Note: the PDK is modified. The flow below ran on IHP SG13G2 with a modified .lib file, in which the cells' delays, pin capacitances and power were randomly rescaled. The results are therefore not those of the original IHP SG13G2. The other PDK files (.lef, .gds, wire RC) are unchanged.

$ cat src/rtl/load_store_unit.sv
// load_store_unit: RV32I load/store bus sequencer; define LSU_MISALIGN_TRAP_EN to trap misaligned half/word accesses
module load_store_unit #(
  parameter int TIMEOUT = 255
) (
  input  logic        clk,
  input  logic        rst_n,
  input  logic        start,
  input  logic        is_store,
  input  logic [2:0]  funct3,
  input  logic [31:0] aluout,
  input  logic [31:0] store_data,
  output logic        mem_req,
  output logic        mem_we,
  output logic [31:0] mem_addr,
  output logic [3:0]  mem_be,
  output logic [31:0] mem_wdata,
  input  logic        mem_ack,
  input  logic [31:0] mem_rdata,
  output logic        busy,
  output logic        done,
  output logic [31:0] load_data,
  output logic        fault
);
  typedef enum logic [1:0] {IDLE, ACCESS, RESP} state_t;
  state_t state, next;
  logic [7:0]  cnt;
  logic [1:0]  lo;
  logic [2:0]  f3;
  logic        we, flt, bad, mis, skip, tmo;
  logic [7:0]  rbyte;
  logic [15:0] rhalf;
  logic [31:0] ext;
  // Request classification, lane extraction and next-state selection
  always_comb begin
    bad = is_store ? (funct3[2] || funct3[1:0] == 2'b11) : (funct3 == 3'b011 || funct3[2:1] == 2'b11);
`ifdef LSU_MISALIGN_TRAP_EN
    mis = (funct3[1:0] == 2'b01 && aluout[0]) || (funct3[1:0] == 2'b10 && aluout[1:0] != 2'b00);
`else
    mis = 1'b0;
`endif
    skip = bad || mis;
    tmo = cnt == 8'(TIMEOUT - 1);
    rbyte = mem_rdata[{lo, 3'b000} +: 8];
    rhalf = mem_rdata[{lo[1], 4'b0000} +: 16];
    ext = f3 == 3'b000 ? {{24{rbyte[7]}}, rbyte} :
          f3 == 3'b001 ? {{16{rhalf[15]}}, rhalf} :
          f3 == 3'b100 ? {24'd0, rbyte} :
          f3 == 3'b101 ? {16'd0, rhalf} : mem_rdata;
    next = state;
    case (state)
      IDLE:    next = start ? (skip ? RESP : ACCESS) : IDLE;
      ACCESS:  next = (mem_ack || tmo) ? RESP : ACCESS;
      default: next = IDLE;
    endcase
  end
  // State register
  always_ff @(posedge clk or negedge rst_n)
    if (!rst_n) state <= IDLE;
    else state <= next;
  // Request latch, wait counter, fault flag and load result capture
  always_ff @(posedge clk or negedge rst_n)
    if (!rst_n) begin
      mem_addr  <= '0;
      mem_be    <= '0;
      mem_wdata <= '0;
      we        <= 1'b0;
      f3        <= '0;
      lo        <= '0;
      flt       <= 1'b0;
      cnt       <= '0;
      load_data <= '0;
    end else begin
      cnt <= (state == ACCESS && !mem_ack) ? cnt + 8'd1 : 8'd0;
      if (state == IDLE && start) begin
        mem_addr  <= {aluout[31:2], 2'b00};
        mem_be    <= funct3[1:0] == 2'b00 ? 4'b0001 << aluout[1:0] :
                     funct3[1:0] == 2'b01 ? 4'b0011 << {aluout[1], 1'b0} : 4'b1111;
        mem_wdata <= funct3[1:0] == 2'b00 ? {4{store_data[7:0]}} :
                     funct3[1:0] == 2'b01 ? {2{store_data[15:0]}} : store_data;
        we        <= is_store;
        f3        <= funct3;
        lo        <= aluout[1:0];
        flt       <= skip;
      end
      if (state == ACCESS) begin
        flt <= !mem_ack && tmo;
        if (mem_ack && !we) load_data <= ext;
      end
    end
  assign mem_req = state == ACCESS;
  assign mem_we  = mem_req && we;
  assign busy    = state != IDLE;
  assign done    = state == RESP;
  assign fault   = done && flt;
endmodule

$ cat config.mk
export PLATFORM = ihp-sg13g2
export DESIGN_NAME = load_store_unit
export DESIGN_NICKNAME = d
export VERILOG_FILES = /design/src/rtl/load_store_unit.sv
export SDC_FILE = /design/constraint.sdc
export NUM_CORES = 1
export LEC_CHECK = 0
export BUFFER_PORTS_ARGS = -buffer_cell sg13g2_buf_2
export CAP_MARGIN = 20
export CORE_MARGIN = 22
export CORE_UTILIZATION = 45
export DETAILED_ROUTE_END_ITERATION = 6
export GPL_TIMING_DRIVEN = 0
export HOLD_SLACK_MARGIN = 0.12
export LIB_FILES = /design/modified/sg13g2_stdcell_typ_1p20V_25C.lib
export PLACE_DENSITY_LB_ADDON = 0.15
export SYNTH_ARGS = -nofsm -noshare
export SYNTH_HDL_FRONTEND = slang
export SYNTH_SLANG_ARGS = --single-unit
$ cat constraint.sdc
create_clock -name clk -period 2.6 [get_ports clk]
set_input_delay 0.52 -clock clk [delete_from_list [all_inputs] [get_ports clk]]
set_output_delay 0.52 -clock clk [all_outputs]
set_load 0.01 [all_outputs]
$ cat ihp-sg13g2_excerpts/config.mk
# From ihp-sg13g2/config.mk (excerpt)
# A value set with ?= is a default, which the design's own settings replace.
export DONT_USE_CELLS += \
sg13g2_lgcp_1 \
sg13g2_sighold \
sg13g2_slgcp_1 \
sg13g2_dfrbp_2
export MIN_ROUTING_LAYER    ?= Metal2
export MAX_ROUTING_LAYER    ?= Metal5
$ cat ihp-sg13g2_excerpts/tech.lef
# From ihp-sg13g2/lef/sg13g2_tech.lef (excerpt)
LAYER Metal1
  TYPE ROUTING ;
  DIRECTION HORIZONTAL ;
  PITCH 0.42 ;
  WIDTH 0.16 ;
END Metal1
LAYER Metal2
  TYPE ROUTING ;
  DIRECTION VERTICAL ;
  PITCH 0.48 ;
  WIDTH 0.20 ;
END Metal2
LAYER Metal3
  TYPE ROUTING ;
  DIRECTION HORIZONTAL ;
  PITCH 0.42 ;
  WIDTH 0.20 ;
END Metal3
LAYER Metal4
  TYPE ROUTING ;
  DIRECTION VERTICAL ;
  PITCH 0.48 ;
  WIDTH 0.20 ;
END Metal4
LAYER Metal5
  TYPE ROUTING ;
  DIRECTION HORIZONTAL ;
  PITCH 0.42 ;
  WIDTH 0.20 ;
END Metal5
# From ihp-sg13g2/lef/sg13g2_stdcell.lef (excerpt)
SITE CoreSite
  CLASS CORE ;
  SIZE 0.48 BY 3.78 ;
END CoreSite
$ cat ihp-sg13g2_excerpts/setRC.tcl
# From ihp-sg13g2/setRC.tcl (excerpt)
# kohm/um and pF/um, for estimates until the routed wires are extracted.
set_layer_rc -layer Metal2 -resistance 2.53519E-03 -capacitance 1.69121E-04
set_layer_rc -layer Metal3 -resistance 1.54329E-03 -capacitance 1.82832E-04
set_layer_rc -layer Metal4 -resistance 6.31424E-04 -capacitance 1.66454E-04
set_layer_rc -layer Metal5 -resistance 6.84051E-04 -capacitance 8.57431E-05
set_wire_rc -signal -resistance 2.07259E-03 -capacitance 1.73072E-04
set_wire_rc -clock -resistance 2.48603E-03 -capacitance 1.44812E-04
$ cat ihp-sg13g2_excerpts/modified/cells.lib
/* modified .lib (not the original values) */
/* Excerpt of the modified library that the flow read. It holds, for a selection of cell families,
   the type with the most total area after synthesis of the first run. It also covers part of the
   worst setup path after layout of the first run. Some of that path's arcs have their delay table,
   with only the index points near the path's slews and loads. The other tables are samples, cut to
   their first index points. Everything else is left out. */
/* /design/modified/sg13g2_stdcell_typ_1p20V_25C.lib (modified) */
library (sg13g2_stdcell_typ_1p20V_25C) {
  delay_model : table_lookup;
  capacitive_load_unit (1,pf);
  leakage_power_unit : "1pW";
  time_unit : "1ns";
  voltage_unit : "1V";
  nom_voltage : 1.2;
  power_lut_template (POWER_7x7ds1) {
    variable_1 : input_transition_time;
    variable_2 : total_output_net_capacitance;
  }
  lu_table_template (TIMING_DELAY_7x7ds1) {
    variable_1 : input_net_transition;
    variable_2 : total_output_net_capacitance;
  }
  power_lut_template (passive_POWER_7x1ds1) {
    variable_1 : input_transition_time;
  }
  cell (sg13g2_a21oi_1) {
    area : 9.072;
    cell_leakage_power : 95.0159;
    pin (Y) {
      direction : "output";
      function : "!((A1*A2)+B1)";
      timing () {
        related_pin : "A1";
        timing_sense : negative_unate;
        timing_type : combinational;
        cell_fall (TIMING_DELAY_7x7ds1) {
          index_1 ("0.0966, 0.174, 0.3294, 0.6408");
          index_2 ("0.001, 0.0234, 0.039");
          values ( \
            "0.063142, 0.162184, 0.22162", \
            "0.079917, 0.196177, 0.258919", \
            "0.103155, 0.250012, 0.323092", \
            "0.135591, 0.330334, 0.422564" \
          );
        }
      }
    }
    pin (A1) {
      direction : "input";
      capacitance : 0.00388796;
    }
    pin (A2) {
      direction : "input";
      capacitance : 0.00393384;
    }
    pin (B1) {
      direction : "input";
      capacitance : 0.00371299;
    }
  }
  cell (sg13g2_and2_1) {
    area : 9.072;
    cell_leakage_power : 154.123;
    pin (X) {
      direction : "output";
      function : "(A*B)";
      timing () {
        related_pin : "A";
        timing_sense : positive_unate;
        timing_type : combinational;
        cell_rise (TIMING_DELAY_7x7ds1) {
          index_1 ("0.0186, 0.0966");
          index_2 ("0.001, 0.0234, 0.039");
          values ( \
            "0.0430934, 0.0878033, 0.11621", \
            "0.0640167, 0.109359, 0.137717" \
          );
        }
      }
    }
    pin (A) {
      direction : "input";
      capacitance : 0.00259341;
    }
    pin (B) {
      direction : "input";
      capacitance : 0.00258684;
    }
  }
  cell (sg13g2_buf_1) {
    area : 7.2576;
    pin (X) {
      direction : "output";
      function : "A";
      timing () {
        related_pin : "A";
        timing_sense : positive_unate;
        timing_type : combinational;
        cell_rise (TIMING_DELAY_7x7ds1) {
          index_1 ("0.0186, 0.0966");
          index_2 ("0.0234, 0.039, 0.0648");
          values ( \
            "0.0945583, 0.130291, 0.189272", \
            "0.122367, 0.158157, 0.217046" \
          );
        }
      }
    }
    pin (A) {
      direction : "input";
      capacitance : 0.002535;
    }
  }
  cell (sg13g2_buf_2) {
    area : 9.072;
    cell_leakage_power : 157.944;
    pin (X) {
      direction : "output";
      function : "A";
      timing () {
        related_pin : "A";
        timing_sense : positive_unate;
        timing_type : combinational;
        cell_rise (TIMING_DELAY_7x7ds1) {
          index_1 ("0.0186, 0.0966, 0.174, 0.3294, 0.6408");
          index_2 ("0.001, 0.0468, 0.078");
          values ( \
            "0.045976, 0.103486, 0.139373", \
            "0.0766769, 0.135073, 0.170921", \
            "0.0965411, 0.156152, 0.192055", \
            "0.125289, 0.188368, 0.223686", \
            "0.164768, 0.235954, 0.270902" \
          );
        }
      }
    }
    pin (A) {
      direction : "input";
      capacitance : 0.00293357;
    }
  }
  cell (sg13g2_dfrbpq_1) {
    area : 48.9888;
    cell_leakage_power : 484.99;
    pin (Q) {
      direction : "output";
      function : "IQ";
      timing () {
        related_pin : "CLK";
        timing_sense : non_unate;
        timing_type : rising_edge;
        cell_rise (TIMING_DELAY_7x7ds1) {
          index_1 ("0.0186, 0.0966");
          index_2 ("0.001, 0.0234, 0.039");
          values ( \
            "0.162564, 0.230418, 0.275467", \
            "0.201638, 0.27009, 0.315259" \
          );
        }
      }
    }
    pin (CLK) {
      direction : "input";
      capacitance : 0.00382216;
      internal_power () {
        rise_power (passive_POWER_7x1ds1) {
          index_1 ("0.0186, 0.0966");
          values ( \
            "0.0115991, 0.0111935" \
          );
        }
      }
    }
    pin (D) {
      direction : "input";
      capacitance : 0.00195908;
    }
    pin (RESET_B) {
      direction : "input";
      capacitance : 0.00701959;
    }
    ff (IQ,IQN) {
      clear : "RESET_B'";
      clocked_on : "CLK";
      next_state : "D";
    }
  }
  cell (sg13g2_inv_1) {
    area : 5.4432;
    cell_leakage_power : 67.4134;
    pin (Y) {
      direction : "output";
      function : "!(A)";
      timing () {
        related_pin : "A";
        timing_sense : negative_unate;
        timing_type : combinational;
        cell_rise (TIMING_DELAY_7x7ds1) {
          index_1 ("0.0186, 0.0966");
          index_2 ("0.001, 0.0234, 0.039");
          values ( \
            "0.0201534, 0.083199, 0.125574", \
            "0.0390367, 0.124831, 0.168895" \
          );
        }
      }
    }
    pin (A) {
      direction : "input";
      capacitance : 0.00321154;
    }
  }
  cell (sg13g2_mux2_1) {
    area : 18.144;
    cell_leakage_power : 177.364;
    pin (X) {
      direction : "output";
      function : "(!S*A0)+(S*A1)";
      timing () {
        related_pin : "A0";
        timing_sense : positive_unate;
        timing_type : combinational;
        cell_rise (TIMING_DELAY_7x7ds1) {
          index_1 ("0.0186, 0.0966, 0.174");
          index_2 ("0.001, 0.0234");
          values ( \
            "0.0824283, 0.156109", \
            "0.119481, 0.193509", \
            "0.144695, 0.219655" \
          );
        }
      }
      internal_power () {
        related_pin : "S";
        rise_power (POWER_7x7ds1) {
          index_1 ("0.0186, 0.0966");
          index_2 ("0.001, 0.0234, 0.039");
          values ( \
            "0.00735218, 0.00766047, 0.00768274", \
            "0.0072782, 0.00757085, 0.00761816" \
          );
        }
      }
    }
    pin (A0) {
      direction : "input";
      capacitance : 0.00291958;
    }
    pin (A1) {
      direction : "input";
      capacitance : 0.00302884;
    }
    pin (S) {
      direction : "input";
      capacitance : 0.00530283;
    }
  }
  cell (sg13g2_nand2_1) {
    area : 7.2576;
    cell_leakage_power : 65.8089;
    pin (Y) {
      direction : "output";
      function : "!(A*B)";
      timing () {
        related_pin : "A";
        timing_sense : negative_unate;
        timing_type : combinational;
        cell_rise (TIMING_DELAY_7x7ds1) {
          index_1 ("0.0186, 0.0966, 0.174");
          index_2 ("0.001, 0.0234");
          values ( \
            "0.0199918, 0.0764371", \
            "0.0384609, 0.113971", \
            "0.0476778, 0.143711" \
          );
        }
      }
    }
    pin (A) {
      direction : "input";
      capacitance : 0.00297251;
    }
    pin (B) {
      direction : "input";
      capacitance : 0.00306746;
    }
  }
  cell (sg13g2_nor2b_1) {
    area : 9.072;
    cell_leakage_power : 177.151;
    pin (Y) {
      direction : "output";
      function : "!(A+!B_N)";
      timing () {
        related_pin : "A";
        timing_sense : negative_unate;
        timing_type : combinational;
        cell_rise (TIMING_DELAY_7x7ds1) {
          index_1 ("0.0186, 0.0966, 0.174");
          index_2 ("0.001, 0.0234");
          values ( \
            "0.024019, 0.1143", \
            "0.0396128, 0.138285", \
            "0.0480191, 0.161025" \
          );
        }
      }
    }
    pin (A) {
      direction : "input";
      capacitance : 0.00412211;
    }
    pin (B_N) {
      direction : "input";
      capacitance : 0.00319496;
    }
  }
  cell (sg13g2_o21ai_1) {
    area : 9.072;
    cell_leakage_power : 173.497;
    pin (Y) {
      direction : "output";
      function : "!((A1+A2)*B1)";
      timing () {
        related_pin : "A2";
        timing_sense : negative_unate;
        timing_type : combinational;
        cell_rise (TIMING_DELAY_7x7ds1) {
          index_1 ("0.0186, 0.0966");
          index_2 ("0.001, 0.0234, 0.039");
          values ( \
            "0.0333358, 0.123327, 0.18453", \
            "0.0501015, 0.143635, 0.205038" \
          );
        }
      }
      internal_power () {
        related_pin : "B1";
        rise_power (POWER_7x7ds1) {
          index_1 ("0.0186, 0.0966");
          index_2 ("0.001, 0.0234, 0.039");
          values ( \
            "0.00131187, 0.00170969, 0.00170378", \
            "0.00119306, 0.00152686, 0.00155704" \
          );
        }
      }
    }
    pin (A1) {
      direction : "input";
      capacitance : 0.00374242;
    }
    pin (A2) {
      direction : "input";
      capacitance : 0.00370807;
    }
    pin (B1) {
      direction : "input";
      capacitance : 0.00356269;
    }
  }
  cell (sg13g2_or2_1) {
    area : 9.072;
    cell_leakage_power : 140.172;
    pin (X) {
      direction : "output";
      function : "(A+B)";
      timing () {
        related_pin : "A";
        timing_sense : positive_unate;
        timing_type : combinational;
        cell_rise (TIMING_DELAY_7x7ds1) {
          index_1 ("0.0186, 0.0966, 0.174");
          index_2 ("0.001, 0.0234, 0.039");
          values ( \
            "0.047348, 0.102766, 0.13925", \
            "0.0785655, 0.134424, 0.170952", \
            "0.0986975, 0.155286, 0.19178" \
          );
        }
      }
    }
    pin (A) {
      direction : "input";
      capacitance : 0.00244406;
    }
    pin (B) {
      direction : "input";
      capacitance : 0.00227415;
    }
  }
  cell (sg13g2_tielo) {
    area : 7.2576;
    cell_leakage_power : 82.1442;
    pin (L_LO) {
      direction : "output";
      function : "0";
    }
  }
  cell (sg13g2_xor2_1) {
    area : 14.5152;
    cell_leakage_power : 138.613;
    pin (X) {
      direction : "output";
      function : "(A^B)";
      timing () {
        related_pin : "A";
        timing_sense : non_unate;
        timing_type : combinational;
        cell_rise (TIMING_DELAY_7x7ds1) {
          index_1 ("0.0186, 0.0966, 0.174");
          index_2 ("0.001, 0.0234, 0.039");
          values ( \
            "0.0422829, 0.13728, 0.202344", \
            "0.0628845, 0.161112, 0.226387", \
            "0.075492, 0.181174, 0.246995" \
          );
        }
      }
    }
    pin (A) {
      direction : "input";
      capacitance : 0.00758376;
    }
    pin (B) {
      direction : "input";
      capacitance : 0.00677901;
    }
  }
}
Results with the modified .lib:
* Word level (Yosys, flattened, before mapping)
Index checks and enable logic that the tools add are counted.
** Operators by class
- Reductions and logical operators :: 17
- $add $sub $neg :: 1
- Multiplexer cells :: 16
- Equality and inequality tests :: 10
- Shift-type cells :: 4
** Operators with widths (count)
- 32-bit 2-to-1 mux :: 6
- 32-bit by 6-bit indexed part select with 16-bit output :: 1
- 32-bit by 6-bit indexed part select with 8-bit output :: 1
- 8-bit by 1-bit adder with 8-bit output (second input constant) :: 1
- 8-bit equality test (second input constant) :: 1
- 4-bit 2-to-1 mux :: 2
- 8-bit 2-to-1 mux :: 1
- 2-bit equality test (second input constant) :: 3
- 3-bit equality test (second input constant) :: 2
- 1-bit logical AND :: 6
- 2-bit 2-to-1 mux :: 3
- 2-bit by 1-bit equality test with 1-bit output (second input constant) :: 2
- 2-bit logical NOT :: 2
- 2-bit case mux with 2 select lines :: 1
- 2-bit nonzero test :: 2
- 1-bit by 2-bit << shifter with 4-bit output (first input constant) :: 1
- 2-bit by 2-bit << shifter with 4-bit output (first input constant) :: 1
- 3-bit by 1-bit equality test with 1-bit output (second input constant) :: 1
- 3-bit by 2-bit equality test with 1-bit output (second input constant) :: 1
- 3-bit logical NOT :: 1
- 1-bit logical OR :: 3
- 1-bit 2-to-1 mux :: 3
- 1-bit logical NOT :: 2
- 2-bit AND reduction :: 1
** Word-level totals
- Register bits after elaboration :: 115
- Bits of input ports :: 104

* Longest topological paths before layout
Gate-level depths: netlist of the first run.
- Word-level depth :: 6
- Depth in mapped cells :: 8
- Gate-level depth less buffers :: 4

* Least setup slack after synthesis of the first run
OpenSTA, ideal clock, no wires.
- Kind :: input -> register
- Start :: input port mem_rdata[31]
- End :: register load_data[25]
- Arrival :: 1.072 ns
- Buffers on the path :: 2
- Stages on the path :: 6
- Slack :: 1.399 ns
- Cells stage by stage :: mux4_1 or2_1 nand4_1 buf_4 buf_8 nand3_1
** Between the ends
- Word-level cells in the longest chain between the ends :: 3
** RTL lines
- from (decl) :: line 18 : input logic [31:0] mem_rdata,
- 32-bit by 6-bit indexed part select with 16-bit output :: line 44 : rhalf = mem_rdata[{lo[1], 4'b0000} +: 16];
- 32-bit 2-to-1 mux :: line 46 : f3 == 3'b001 ? {{16{rhalf[15]}}, rhalf} :
- 32-bit 2-to-1 mux (*) :: line 45 : ext = f3 == 3'b000 ? {{24{rbyte[7]}}, rbyte} :
- to (signal assigned) :: line 87 : if (mem_ack && !we) load_data <= ext;
- to (decl) :: line 21 : output logic [31:0] load_data,
Every way passes the cells marked *; elsewhere a longest branch is shown, timed or not.
A chain may end at the register's enable or synchronous reset.

* Worst setup path in the final report of the first run
- Start :: input port funct3[1]
- End :: register mem_wdata[22]
** Between the ends
- Word-level cells in the longest chain between the ends :: 3
** RTL lines
- from (decl) :: line 9 : input logic [2:0] funct3,
- 2-bit by 1-bit equality test with 1-bit output :: line 79 : funct3[1:0] == 2'b01 ? {2{store_data[15:0]}} : store_data;
- 32-bit 2-to-1 mux :: line 79
- 32-bit 2-to-1 mux (*) :: line 78 : mem_wdata <= funct3[1:0] == 2'b00 ? {4{store_data[7:0]}} :
- to (signal assigned) :: line 78
- to (decl) :: line 16 : output logic [31:0] mem_wdata,
Marked as above.

* The excerpt's cells in the synthesized netlist of the first run
** Cells by type
- dfrbpq_1 :: count 115, total area 5633.7 um2
- mux2_1 :: count 66, total area 1197.5 um2
- o21ai_1 :: count 43, total area 390.1 um2
- nand2_1 :: count 51, total area 370.1 um2
- nor2b_1 :: count 29, total area 263.1 um2
- a21oi_1 :: count 27, total area 244.9 um2
- buf_2 :: count 27, total area 244.9 um2
- inv_1 :: count 18, total area 98.0 um2
- buf_1 :: count 11, total area 79.8 um2
- xor2_1 :: count 5, total area 72.6 um2
- and2_1 :: count 6, total area 54.4 um2
- or2_1 :: count 6, total area 54.4 um2
- tielo :: count 1, total area 7.3 um2
- other types (17) :: count 125, total area 1349.3 um2
- all cells :: count 530, total area 10060.3 um2

* Worst setup path after layout of the first run, arc by arc
Loads are pin plus wire capacitance. Wire resistance can move a delay away from a plain table lookup.
** Launch
- Kind :: input -> register
- Input arrival :: 0.5200 ns
** Arc by arc
- buf_2 :: pins A->X, edge in and out rise->rise, wire delay to the input 0.0002 ns, input transition 0.0003 ns, load capacitance 0.0225 pF, arc delay 0.0655 ns, output arrival 0.5857 ns
- buf_2 :: pins A->X, edge in and out rise->rise, wire delay to the input 0.0002 ns, input transition 0.0450 ns, load capacitance 0.0146 pF, arc delay 0.0735 ns, output arrival 0.6594 ns
- buf_1 :: pins A->X, edge in and out rise->rise, wire delay to the input 0.0001 ns, input transition 0.0335 ns, load capacitance 0.0440 pF, arc delay 0.1462 ns, output arrival 0.8057 ns
- buf_2 :: pins A->X, edge in and out rise->rise, wire delay to the input 0.0003 ns, input transition 0.1511 ns, load capacitance 0.0172 pF, arc delay 0.1115 ns, output arrival 0.9176 ns
- buf_1 :: pins A->X, edge in and out rise->rise, wire delay to the input 0.0000 ns, input transition 0.0405 ns, load capacitance 0.0541 pF, arc delay 0.1717 ns, output arrival 1.0894 ns
- buf_2 :: pins A->X, edge in and out rise->rise, wire delay to the input 0.0009 ns, input transition 0.1844 ns, load capacitance 0.0186 pF, arc delay 0.1213 ns, output arrival 1.2116 ns
- buf_1 :: pins A->X, edge in and out rise->rise, wire delay to the input 0.0002 ns, input transition 0.0435 ns, load capacitance 0.0513 pF, arc delay 0.1669 ns, output arrival 1.3786 ns
- a21oi_1 :: pins A1->Y, edge in and out rise->fall, wire delay to the input 0.0002 ns, input transition 0.1749 ns, load capacitance 0.0048 pF, arc delay 0.0998 ns, output arrival 1.4786 ns
- o21ai_1 :: pins A2->Y, edge in and out fall->rise, wire delay to the input 0.0000 ns, input transition 0.0672 ns, load capacitance 0.0044 pF, arc delay 0.0576 ns, output arrival 1.5363 ns
** End of the path
- Arrival :: 1.5363 ns
- Required time :: 2.7697 ns
- Slack :: 1.2334 ns

Results with the modified .lib:
==> results of run 1 <==
==> per-layer routing <==
| metal | vias up | global-route usage (%) | wire length [um] |
|---|---|---|---|
| Metal2 | 2405 | 24.43 | 14220 |
| Metal3 | 120 | 15.06 | 11830 |
| Metal4 | 2 | 0 | 715 |
| Metal1 | 2561 | - | - |
| Metal5 | - | 0 | 3 |
==> cell type report <==
class	count	area [sq um]	area share (%)
tie cells	2	14.52	0.1035
inverters	18	97.98	0.6988
multi-input cells	355	3935	28.07
clock buffers	62	1693	12.07
plain buffers	41	386.5	2.756
flip-flops and latches	115	5634	40.18
repair buffers	260	2261	16.12
==> per-stage QoR <==
stage	std cells	setup WS, ps
after floorplan	531	1399
after global placement	737	332.6
after detailed placement	791	934.6
after CTS	853	1232
after global routing	853	1162
final	853	1233
==> cells in the final DEF (no fill, tap or decap), types with 10 or more instances in the layout <==
cell / n
nor2_1: 20
o21ai_1: 43
buf_16: 16
buf_1: 65
nor2b_1: 29
nand2b_1: 10
nand2_1: 51
mux2_1: 66
buf_8: 35
dfrbpq_1: 115
buf_4: 14
nand3_1: 38
inv_1: 18
buf_2: 233
a22oi_1: 15
a21o_1: 11
a21oi_1: 27
==> flip-flops by register name, summed over array words and instances (netlist names) <==
register   cells
cnt            8
f3             3
flt            1
lo             2
load_data     32
mem_addr      30
mem_be         4
mem_wdata     32
state          2
we             1
==> worst max-delay path by stage <==
stage	slack (ps)	cells after the start	from	end
after floorplan	1400	6	mem_rdata[31]	load_data[25]
after global placement	330	1	rst_n	mem_addr[16]
after detailed placement	930	9	funct3[1]	mem_wdata[22]
after CTS	1230	9	funct3[1]	mem_wdata[22]
after global routing	1160	9	funct3[1]	mem_wdata[18]
final	1230	9	funct3[1]	mem_wdata[22]
==> cell families (layout without fill, tap and decap cells) <==
| family | after synthesis | after routing | synth area share (%) |
|---|---|---|---|
| flip-flops | 115 | 115 | 56.00 |
| AND/OR/NAND/NOR | 178 | 178 | 15.26 |
| other | 1 | 2 | 0.07214 |
| multiplexers | 68 | 68 | 12.66 |
| buffers and inverters | 59 | 381 | 4.815 |
| AO/OA/AOI/OAI | 102 | 102 | 10.18 |
| XOR/XNOR | 7 | 7 | 1.010 |
==> power breakdown <==
part	switching [mW]	total, mW	internal [mW]
clock	0.834	2.25	1.42
combinational	0.826	1.45	0.627
sequential	0.218	3.58	3.36
==> critical path, cell delays in order <==
cell and delay, ps:
buf_2 70, buf_2 70, buf_1 150, buf_2 110
buf_1 170, buf_2 120, buf_1 170, a21oi_1 100
o21ai_1 60
==> results_dict.tcl, run 1 <==
set metrics [dict create \
    cp-start-kind "input pin" \
    drv_cap 0 \
    cts.htree.levels 5 \
    track_usage_pct 9.603 \
    totalPowerFinal_mw 7.284 \
    drt-total-wl_um 26770 \
    core_sq_mm 0.02201 \
    die_x_um 193.5 \
    clk_latency_ps 300 \
    failed_checks "max-fanout violations" \
    diodes 0 \
    synth.top_cells.by_count "115 x dfrbpq_1, 66 x mux2_1, 51 x nand2_1" \
    wl_per_cell_um 31.39 \
    path_clk_slew_ps 20 \
    postCtsHoldBufs 0 \
    initial_core_util_pct 45.72 \
    dieArea_sq_mm 0.03745 \
    synth_top_area_share_pct 56.00 \
    cts_root_buf "buf_8" \
    cts.sinks 115 \
    end_kind "register" \
    cts_tree "built" \
    rr_endpoint "load_data[26]" \
    postSynthCellCount 530 \
    max_slew_margin_pct 89.53 \
    whs_endpoint "mem_be[2]" \
    finalCriticalPeriod_ps 1367 \
    setup_viol 0 \
    place_area_sq_mm 0.01233 \
    vias 5088 \
    grt_pass1_wl_um 39360 \
    final_util_pct 63.72 \
    dieHeight_um 193.5 \
    drv_fanout 1 \
    outcome "complete, but fails checks" \
    yosysTopAreaCell "dfrbpq_1" \
    synth.most_common_cell "dfrbpq_1" \
    drv_slew 0 \
    io_buffers 206 \
    antenna_found_initial 0 \
    hpwlAfterDp_um 21710 \
    finalHoldViolations 0 \
    drtIter0Drc 214 \
    cp.required_ps 2770 \
    first_global_vias 5401 \
    synthFlopType "dfrbpq_1" \
    fillers 1113 \
    yosysSeqAreaShare_pct 56.00 \
    p_leak_nw 761.8 \
    period_share_pct 52.56 \
    fin_skew_ps 5.268 \
    layout-drive-gt1-share_pct 35.29 \
    worstPathArrival_ps 1540 \
    worstMarginPinSlew_ps 262.4 \
    fin_setup_tns_ps 0 \
    min_path_cells 2 \
    path_class "in2reg" \
    hold_path.class "reg2reg" \
    max-vdd-ir-drop_v 0.01031 \
    yosys-top-cells-area "dfrbpq_1 56%, mux2_1 12%, o21ai_1 3.9%, nand2_1 3.7%, nand3_1 3.4%" \
    clockBufferDepth 3 \
    syn_area_sq_mm 0.01006 \
    rr_worst_depth 9 \
    ioPinCount 209 \
    postCtsSetupBuffers 0 \
    taps 0 \
    globalRouteOverflowTotal 0 \
    gp_congestion 0.5842 \
    design_area_sq_mm 0.01402 \
    fmax_mhz 731.7 \
    firstDrtPassIters 4 \
    fin_nets 946 \
    cts-resized-gates 0 \
    worst-path-max-fanout 8 \
    holdWs_ps 271.4 \
    power.density_mw_per_mm2 519.5 \
    synth_cell_types 30 \
    ys_ff_latch 115 \
    drcViolationCount 0 \
    grt_max_degree 17 \
    yosys_warnings 1 \
    ant_nets 0 \
    cts_buffers 49 \
    syn_to_final_growth_pct 39.37 \
    r2r_start "lo[0]" \
    worstHoldStart "mem_be[2]" \
    syn_area_per_cell_sq_um 18.98 \
    vias_per_cell 5.965 \
    fp-row-count 39 \
    r2r_slack_ps 1250 \
    rsz0062_at_grt "false" \
]
Note: power is estimated with default switching activity, not from simulation.
==> inputs of run 2 (changes only) <==
==> constraint.sdc (replaced) <==
create_clock -name clk -period 1.2 [get_ports clk]
set_input_delay 0.24 -clock clk [delete_from_list [all_inputs] [get_ports clk]]
set_output_delay 0.24 -clock clk [all_outputs]
set_load 0.01 [all_outputs]
Results with the modified .lib:
==> run 2 against run 1 <==
Clock skew up 0.50 ps. Sequential share of layout area decreased by 1.8 points. The run still ends with max-fanout violations unresolved. Worst setup slack worse by 1100 ps. Critical path type is now reg2reg. Hold slack got worse by 140 ps.
==> results_dict.tcl, run 2 (synthesized netlist as in run 1, its figures left out) <==
set metrics [dict create \
    antenna_found_initial 0 \
    dieHeight_um 193.5 \
    power.density_mw_per_mm2 1085 \
    gp_congestion 0.5842 \
    drv_fanout 1 \
    grt_max_degree 17 \
    setup_viol 0 \
    path_clk_slew_ps 20 \
    ant_nets 0 \
    layout_common_cells "243 x buf_2, 115 x dfrbpq_1, 66 x mux2_1" \
    max_slew_margin_pct 89.24 \
    clk_latency_ps 300 \
    vias 5262 \
    grtUsagemetal2_pct 25.61 \
    hpwlAfterDp_um 21710 \
    end_kind "register" \
    firstDrtPassIters 4 \
    ioPinCount 209 \
    final_common_cell "buf_2" \
    worst_slack_ps 84.69 \
    failed_checks "max-fanout violations" \
    fin_nets 985 \
    cts_tree "built" \
    cts_buffers 49 \
    fillers 1067 \
    cts.htree.levels 5 \
    rsz0062_at_grt "false" \
    finalCriticalPeriod_ps 1115 \
    grtUsagemetal3_pct 15.14 \
    period_share_pct 92.94 \
    cp_slowest_stage_delay_ps 200 \
    dp_slack_ps -185.4 \
    hold_path.class "in2reg" \
    fin_skew_ps 5.772 \
    first_global_vias 5555 \
    p_leak_nw 715.5 \
    drt-total-wl_um 27840 \
    initial_core_util_pct 45.72 \
    worst-path-max-fanout 8 \
    diodes 0 \
    drv_cap 0 \
    worstMarginPinSlew_ps 269.8 \
    drcViolationCount 0 \
    wl_per_cell_um 31.21 \
    dieArea_sq_mm 0.03745 \
    cts.sinks 115 \
    drtIter0Drc 245 \
    fin_setup_tns_ps 0 \
    cp_slowest_cell "dfrbpq_1" \
    critPathBufInv 6 \
    track_usage_pct 9.951 \
    regArea_sq_mm 0.005634 \
    clockBufferDepth 3 \
    io_buffers 206 \
    syn_to_final_growth_pct 45.75 \
    globalRouteOverflowTotal 0 \
    grt_pass1_wl_um 40800 \
    crit_chain "buf_2 -> buf_2 -> buf_2 -> buf_2 -> buf_1 -> buf_1 -> nand3_1 -> nand3_1" \
    cp-start-kind "register" \
    die_x_um 193.5 \
    layout-drive-gt1-share_pct 35.09 \
    fmax_mhz 896.6 \
    critical-path-top-delay-family "buffers and inverters" \
    reg_top3 "load_data: 32 flops, mem_wdata: 32 flops, mem_addr: 30 flops" \
    path_common_cell "buf_2" \
    cp.required_ps 1380 \
    gr-max-usage-layer "Metal2" \
    metal4_usage_pct 0.3165 \
    taps 0 \
    outcome "complete, but fails checks" \
    vias_per_cell 5.899 \
    fp-row-count 39 \
    finalHoldViolations 0 \
    core_sq_mm 0.02201 \
    max-vdd-ir-drop_v 0.01032 \
    cts_root_buf "buf_8" \
    multi_input_area_sq_mm 0.003935 \
    drv_slew 0 \
    worstPathArrival_ps 1300 \
    path_class "reg2reg" \
]
## run 2: final timing paths
| check | start | slack (ps) | to | cells past startpoint |
|---|---|---|---|---|
| setup / recovery | f3[1] | 80 | load_data[20] | 8 |
| setup reg to reg | f3[1] | 80 | load_data[20] | 8 |
| hold reg to reg | load_data[5] | 270 | load_data[5] | 2 |
| max in group asynchronous | rst_n | 230 | cnt[7] | 5 |
| hold / removal | mem_rdata[18] | 130 | load_data[18] | 3 |
| min in group asynchronous | rst_n | 310 | mem_addr[14] | 2 |
## run 2: repair_timing
item | in CTS | in global routing
endpoints found under the hold margin | 35 | 2
pin swaps | 0 | 1
setup buffers | 1 | 2
endpoints found under the setup margin | 20 | 58
hold buffers | 34 | 2
gates resized for setup | 6 | 8
## run 2: stage by stage
step           hold slack, ps  instance area (sq um)  util [%]  power (mW)  cells
6_report                129.0                  14660     66.63       15.91    892
5_1_grt                 120.1                  14660     66.63       16.58    892
4_1_cts                 120.1                  14600     66.32       15.95    888
3_5_place_dp            265.6                  12330     56.02       10.97    791
3_3_place_gp            260.3                  11940     54.24       10.80    737
2_1_floorplan           276.0                  10070         -       9.377    531
## run 2: final cells by class
cell class              instances  share of cell area [%]
flip-flops and latches        115                   38.42
multi-input cells             355                   26.84
repair buffers                299                   19.80
clock buffers                  62                   11.54
plain buffers                  41                   2.635
inverters                      18                  0.6682
tie cells                       2                 0.09899
## run 2: where the power goes
part | switching, mW | internal [mW] | total (mW)
sequential | 0.476 | 7.28 | 7.75
clock | 1.82 | 3.08 | 4.90
combinational | 1.84 | 1.43 | 3.26
## run 2: layer usage
layer / vias to the layer above / part of all wire [%] / routed length, um
Metal2: 2495 / 54 / 15040
Metal4: 0 / 3.0 / 833
Metal5: - / 0 / 0
Metal1: 2635 / - / -
Metal3: 132 / 43 / 11960
## run 2: worst reg2reg max path, stage by stage, from the launching register on
cell      delay, ps
dfrbpq_1        200
buf_2            90
buf_2           120
buf_2           100
buf_2           110
buf_1            90
buf_1           130
nand3_1         110
nand3_1          60
==> inputs of run 3 (changes only) <==
==> constraint.sdc (replaced) <==
create_clock -name clk -period 1.4 [get_ports clk]
set_input_delay 0.28 -clock clk [delete_from_list [all_inputs] [get_ports clk]]
set_output_delay 0.28 -clock clk [all_outputs]
set_load 0.01 [all_outputs]
Results with the modified .lib:
==> run 3 against run 2 <==
Via count decreased by 4.0%. First-iteration DRC count shrank 6.5%. Wire length down 3.5%. Sequential power down 14%. Flip-flop and latch count unchanged. Count of clock-buffer cells in the layout is the same. Core utilization is 2.8 points lower. Final cell count down 4.1%. Non-clock buffer count fell by 37. Fmax decreased by 12%. The run still ends with max-fanout violations unresolved.
==> results_dict.tcl, run 3 (synthesized netlist as in run 1, its figures left out) <==
set metrics [dict create \
    outcome "complete, but fails checks" \
    failed_checks "max-fanout violations" \
    cts_buffers 49 \
    cts.htree.levels 5 \
    rsz0062_at_grt "false" \
    io_buffers 206 \
    r2r_slack_ps 130 \
    reg_top3 "load_data: 32 flops, mem_wdata: 32 flops, mem_addr: 30 flops" \
    dp.cells 791 \
    cts.sinks 115 \
    clockBufferDepth 3 \
    setup.worst_path.start "lo[0]" \
    wl_per_cell_um 31.40 \
    fin_nets 948 \
    dr_wl_metal4_um 580 \
    ioPinCount 209 \
    rr_endpoint "load_data[26]" \
    drv_cap 0 \
    path_common_cell "buf_8" \
    gp_congestion 0.5842 \
    hpwlAfterDp_um 21710 \
    wl_metal3_um 11830 \
    clk_latency_ps 300 \
    drcViolationCount 0 \
    fmax_mhz 787.4 \
    holdWs_ps 148.8 \
    drv_fanout 1 \
    layout_common_cells "235 x buf_2, 115 x dfrbpq_1, 66 x mux2_1" \
    final_common_cell "buf_2" \
    cp.required_ps 1570 \
    track_usage_pct 9.603 \
    first_global_vias 5401 \
    cts_root_buf "buf_8" \
    hold_path.class "in2reg" \
    cp-start-kind "register" \
    power.density_mw_per_mm2 962.6 \
    finalCriticalPeriod_ps 1270 \
    core_sq_mm 0.02201 \
    die_x_um 193.5 \
    dieHeight_um 193.5 \
    globalRouteOverflowTotal 0 \
    ant_nets 0 \
    vias_per_cell 5.906 \
    path_clk_slew_ps 20 \
    cts_tree "built" \
    grt_pass1_wl_um 39360 \
    r2r_start "lo[0]" \
    antenna_found_initial 0 \
    min_path_cells 3 \
    period_share_pct 90.71 \
    diodes 0 \
    worstPathArrival_ps 1430 \
    worstMarginPinSlew_ps 259.1 \
    instances_no_fill 855 \
    fillers 1113 \
    worstHoldStart "mem_rdata[2]" \
    path_class "reg2reg" \
    drtIter0Drc 229 \
    totalPowerFinal_mw 13.53 \
    worst-path-max-fanout 8 \
    taps 0 \
    worst_slack_ps 130.0 \
    grt_max_degree 17 \
    postCtsSetupBuffers 0 \
    p_leak_nw 758.1 \
    drv_slew 0 \
    wl_metal2_um 14440 \
    cp_slowest_stage_delay_ps 210 \
    layout-drive-gt1-share_pct 35.44 \
    fin_skew_ps 7.701 \
    vias 5050 \
    setup_viol 0 \
    regArea_sq_mm 0.005634 \
    firstDrtPassIters 4 \
    whs_endpoint "load_data[2]" \
    crit_chain "buf_8 -> buf_2 -> mux4_1 -> or2_1 -> nand4_1 -> buf_4 -> buf_8 -> buf_1 -> nand3_1" \
    max_slew_margin_pct 89.67 \
    syn_to_final_growth_pct 39.73 \
    initial_core_util_pct 45.72 \
    drt-total-wl_um 26850 \
    dieArea_sq_mm 0.03745 \
    rr_worst_depth 9 \
    finalHoldViolations 0 \
    fp-row-count 39 \
    end_kind "register" \
    max-vdd-ir-drop_v 0.01911 \
    cp_slowest_cell "mux4_1" \
    multi_input_area_sq_mm 0.003935 \
    dp_slack_ps -25.43 \
]
run 3: cell count changes in the layout (fill, tap and decap cells not counted):
| cell | previous run | this run |
|---|---|---|
| buf_1 | 56 | 63 |
| buf_2 | 243 | 235 |
| buf_4 | 16 | 14 |
| dlygate4sd3_1 | 36 | 2 |
run 3: critical path, delay by kind of cell, from the launching register on:
family	cells	cell delay, ps
flip-flops	1	190
AND/OR/NAND/NOR	3	250
multiplexers	1	210
buffers and inverters	5	470
run 3: how the worst max path moves through the flow:
stage | endpoint | slack [ps] | cells past startpoint
finish | load_data[26] | 130 | 9
global placement | mem_addr[16] | -630 | 1
global route | mem_wdata[22] | 60 | 9
CTS | load_data[26] | 50 | 9
detailed placement | mem_wdata[22] | -30 | 9
floorplan | load_data[25] | 440 | 6
run 3: per-stage QoR:
stage               utilization, %  area [sq um]  TNS [ps]
floorplan                        -         10070         0
global placement             54.24         11940    -65540
detailed placement           56.02         12330    -140.2
CTS                          63.72         14020         0
global route                 63.88         14060         0
finish                       63.88         14060         0
run 3: power by group:
group	internal (mW)	switching, mW
Sequential	6.24	0.405
Combinational	1.17	1.53
Clock	2.64	1.55
run 3: layer usage:
metal	GRT usage, %	share of wire (%)
Metal2	24.43	54
Metal3	15.06	44
Metal4	0	2.2
Metal5	0	0
run 3: cell type report:
| type | instances | share of cell area [%] |
|---|---|---|
| plain buffers | 41 | 2.749 |
| inverters | 18 | 0.6970 |
| tie cells | 2 | 0.1033 |
| repair buffers | 262 | 16.34 |
| multi-input cells | 355 | 27.99 |
| flip-flops and latches | 115 | 40.07 |
| clock buffers | 62 | 12.04 |
run 3: what timing repair did:
item / in CTS / in global routing
resized for setup: 0 / 2
setup endpoints to repair: 0 / 12
hold endpoints to repair: 0 / 2
hold buffers: 0 / 2
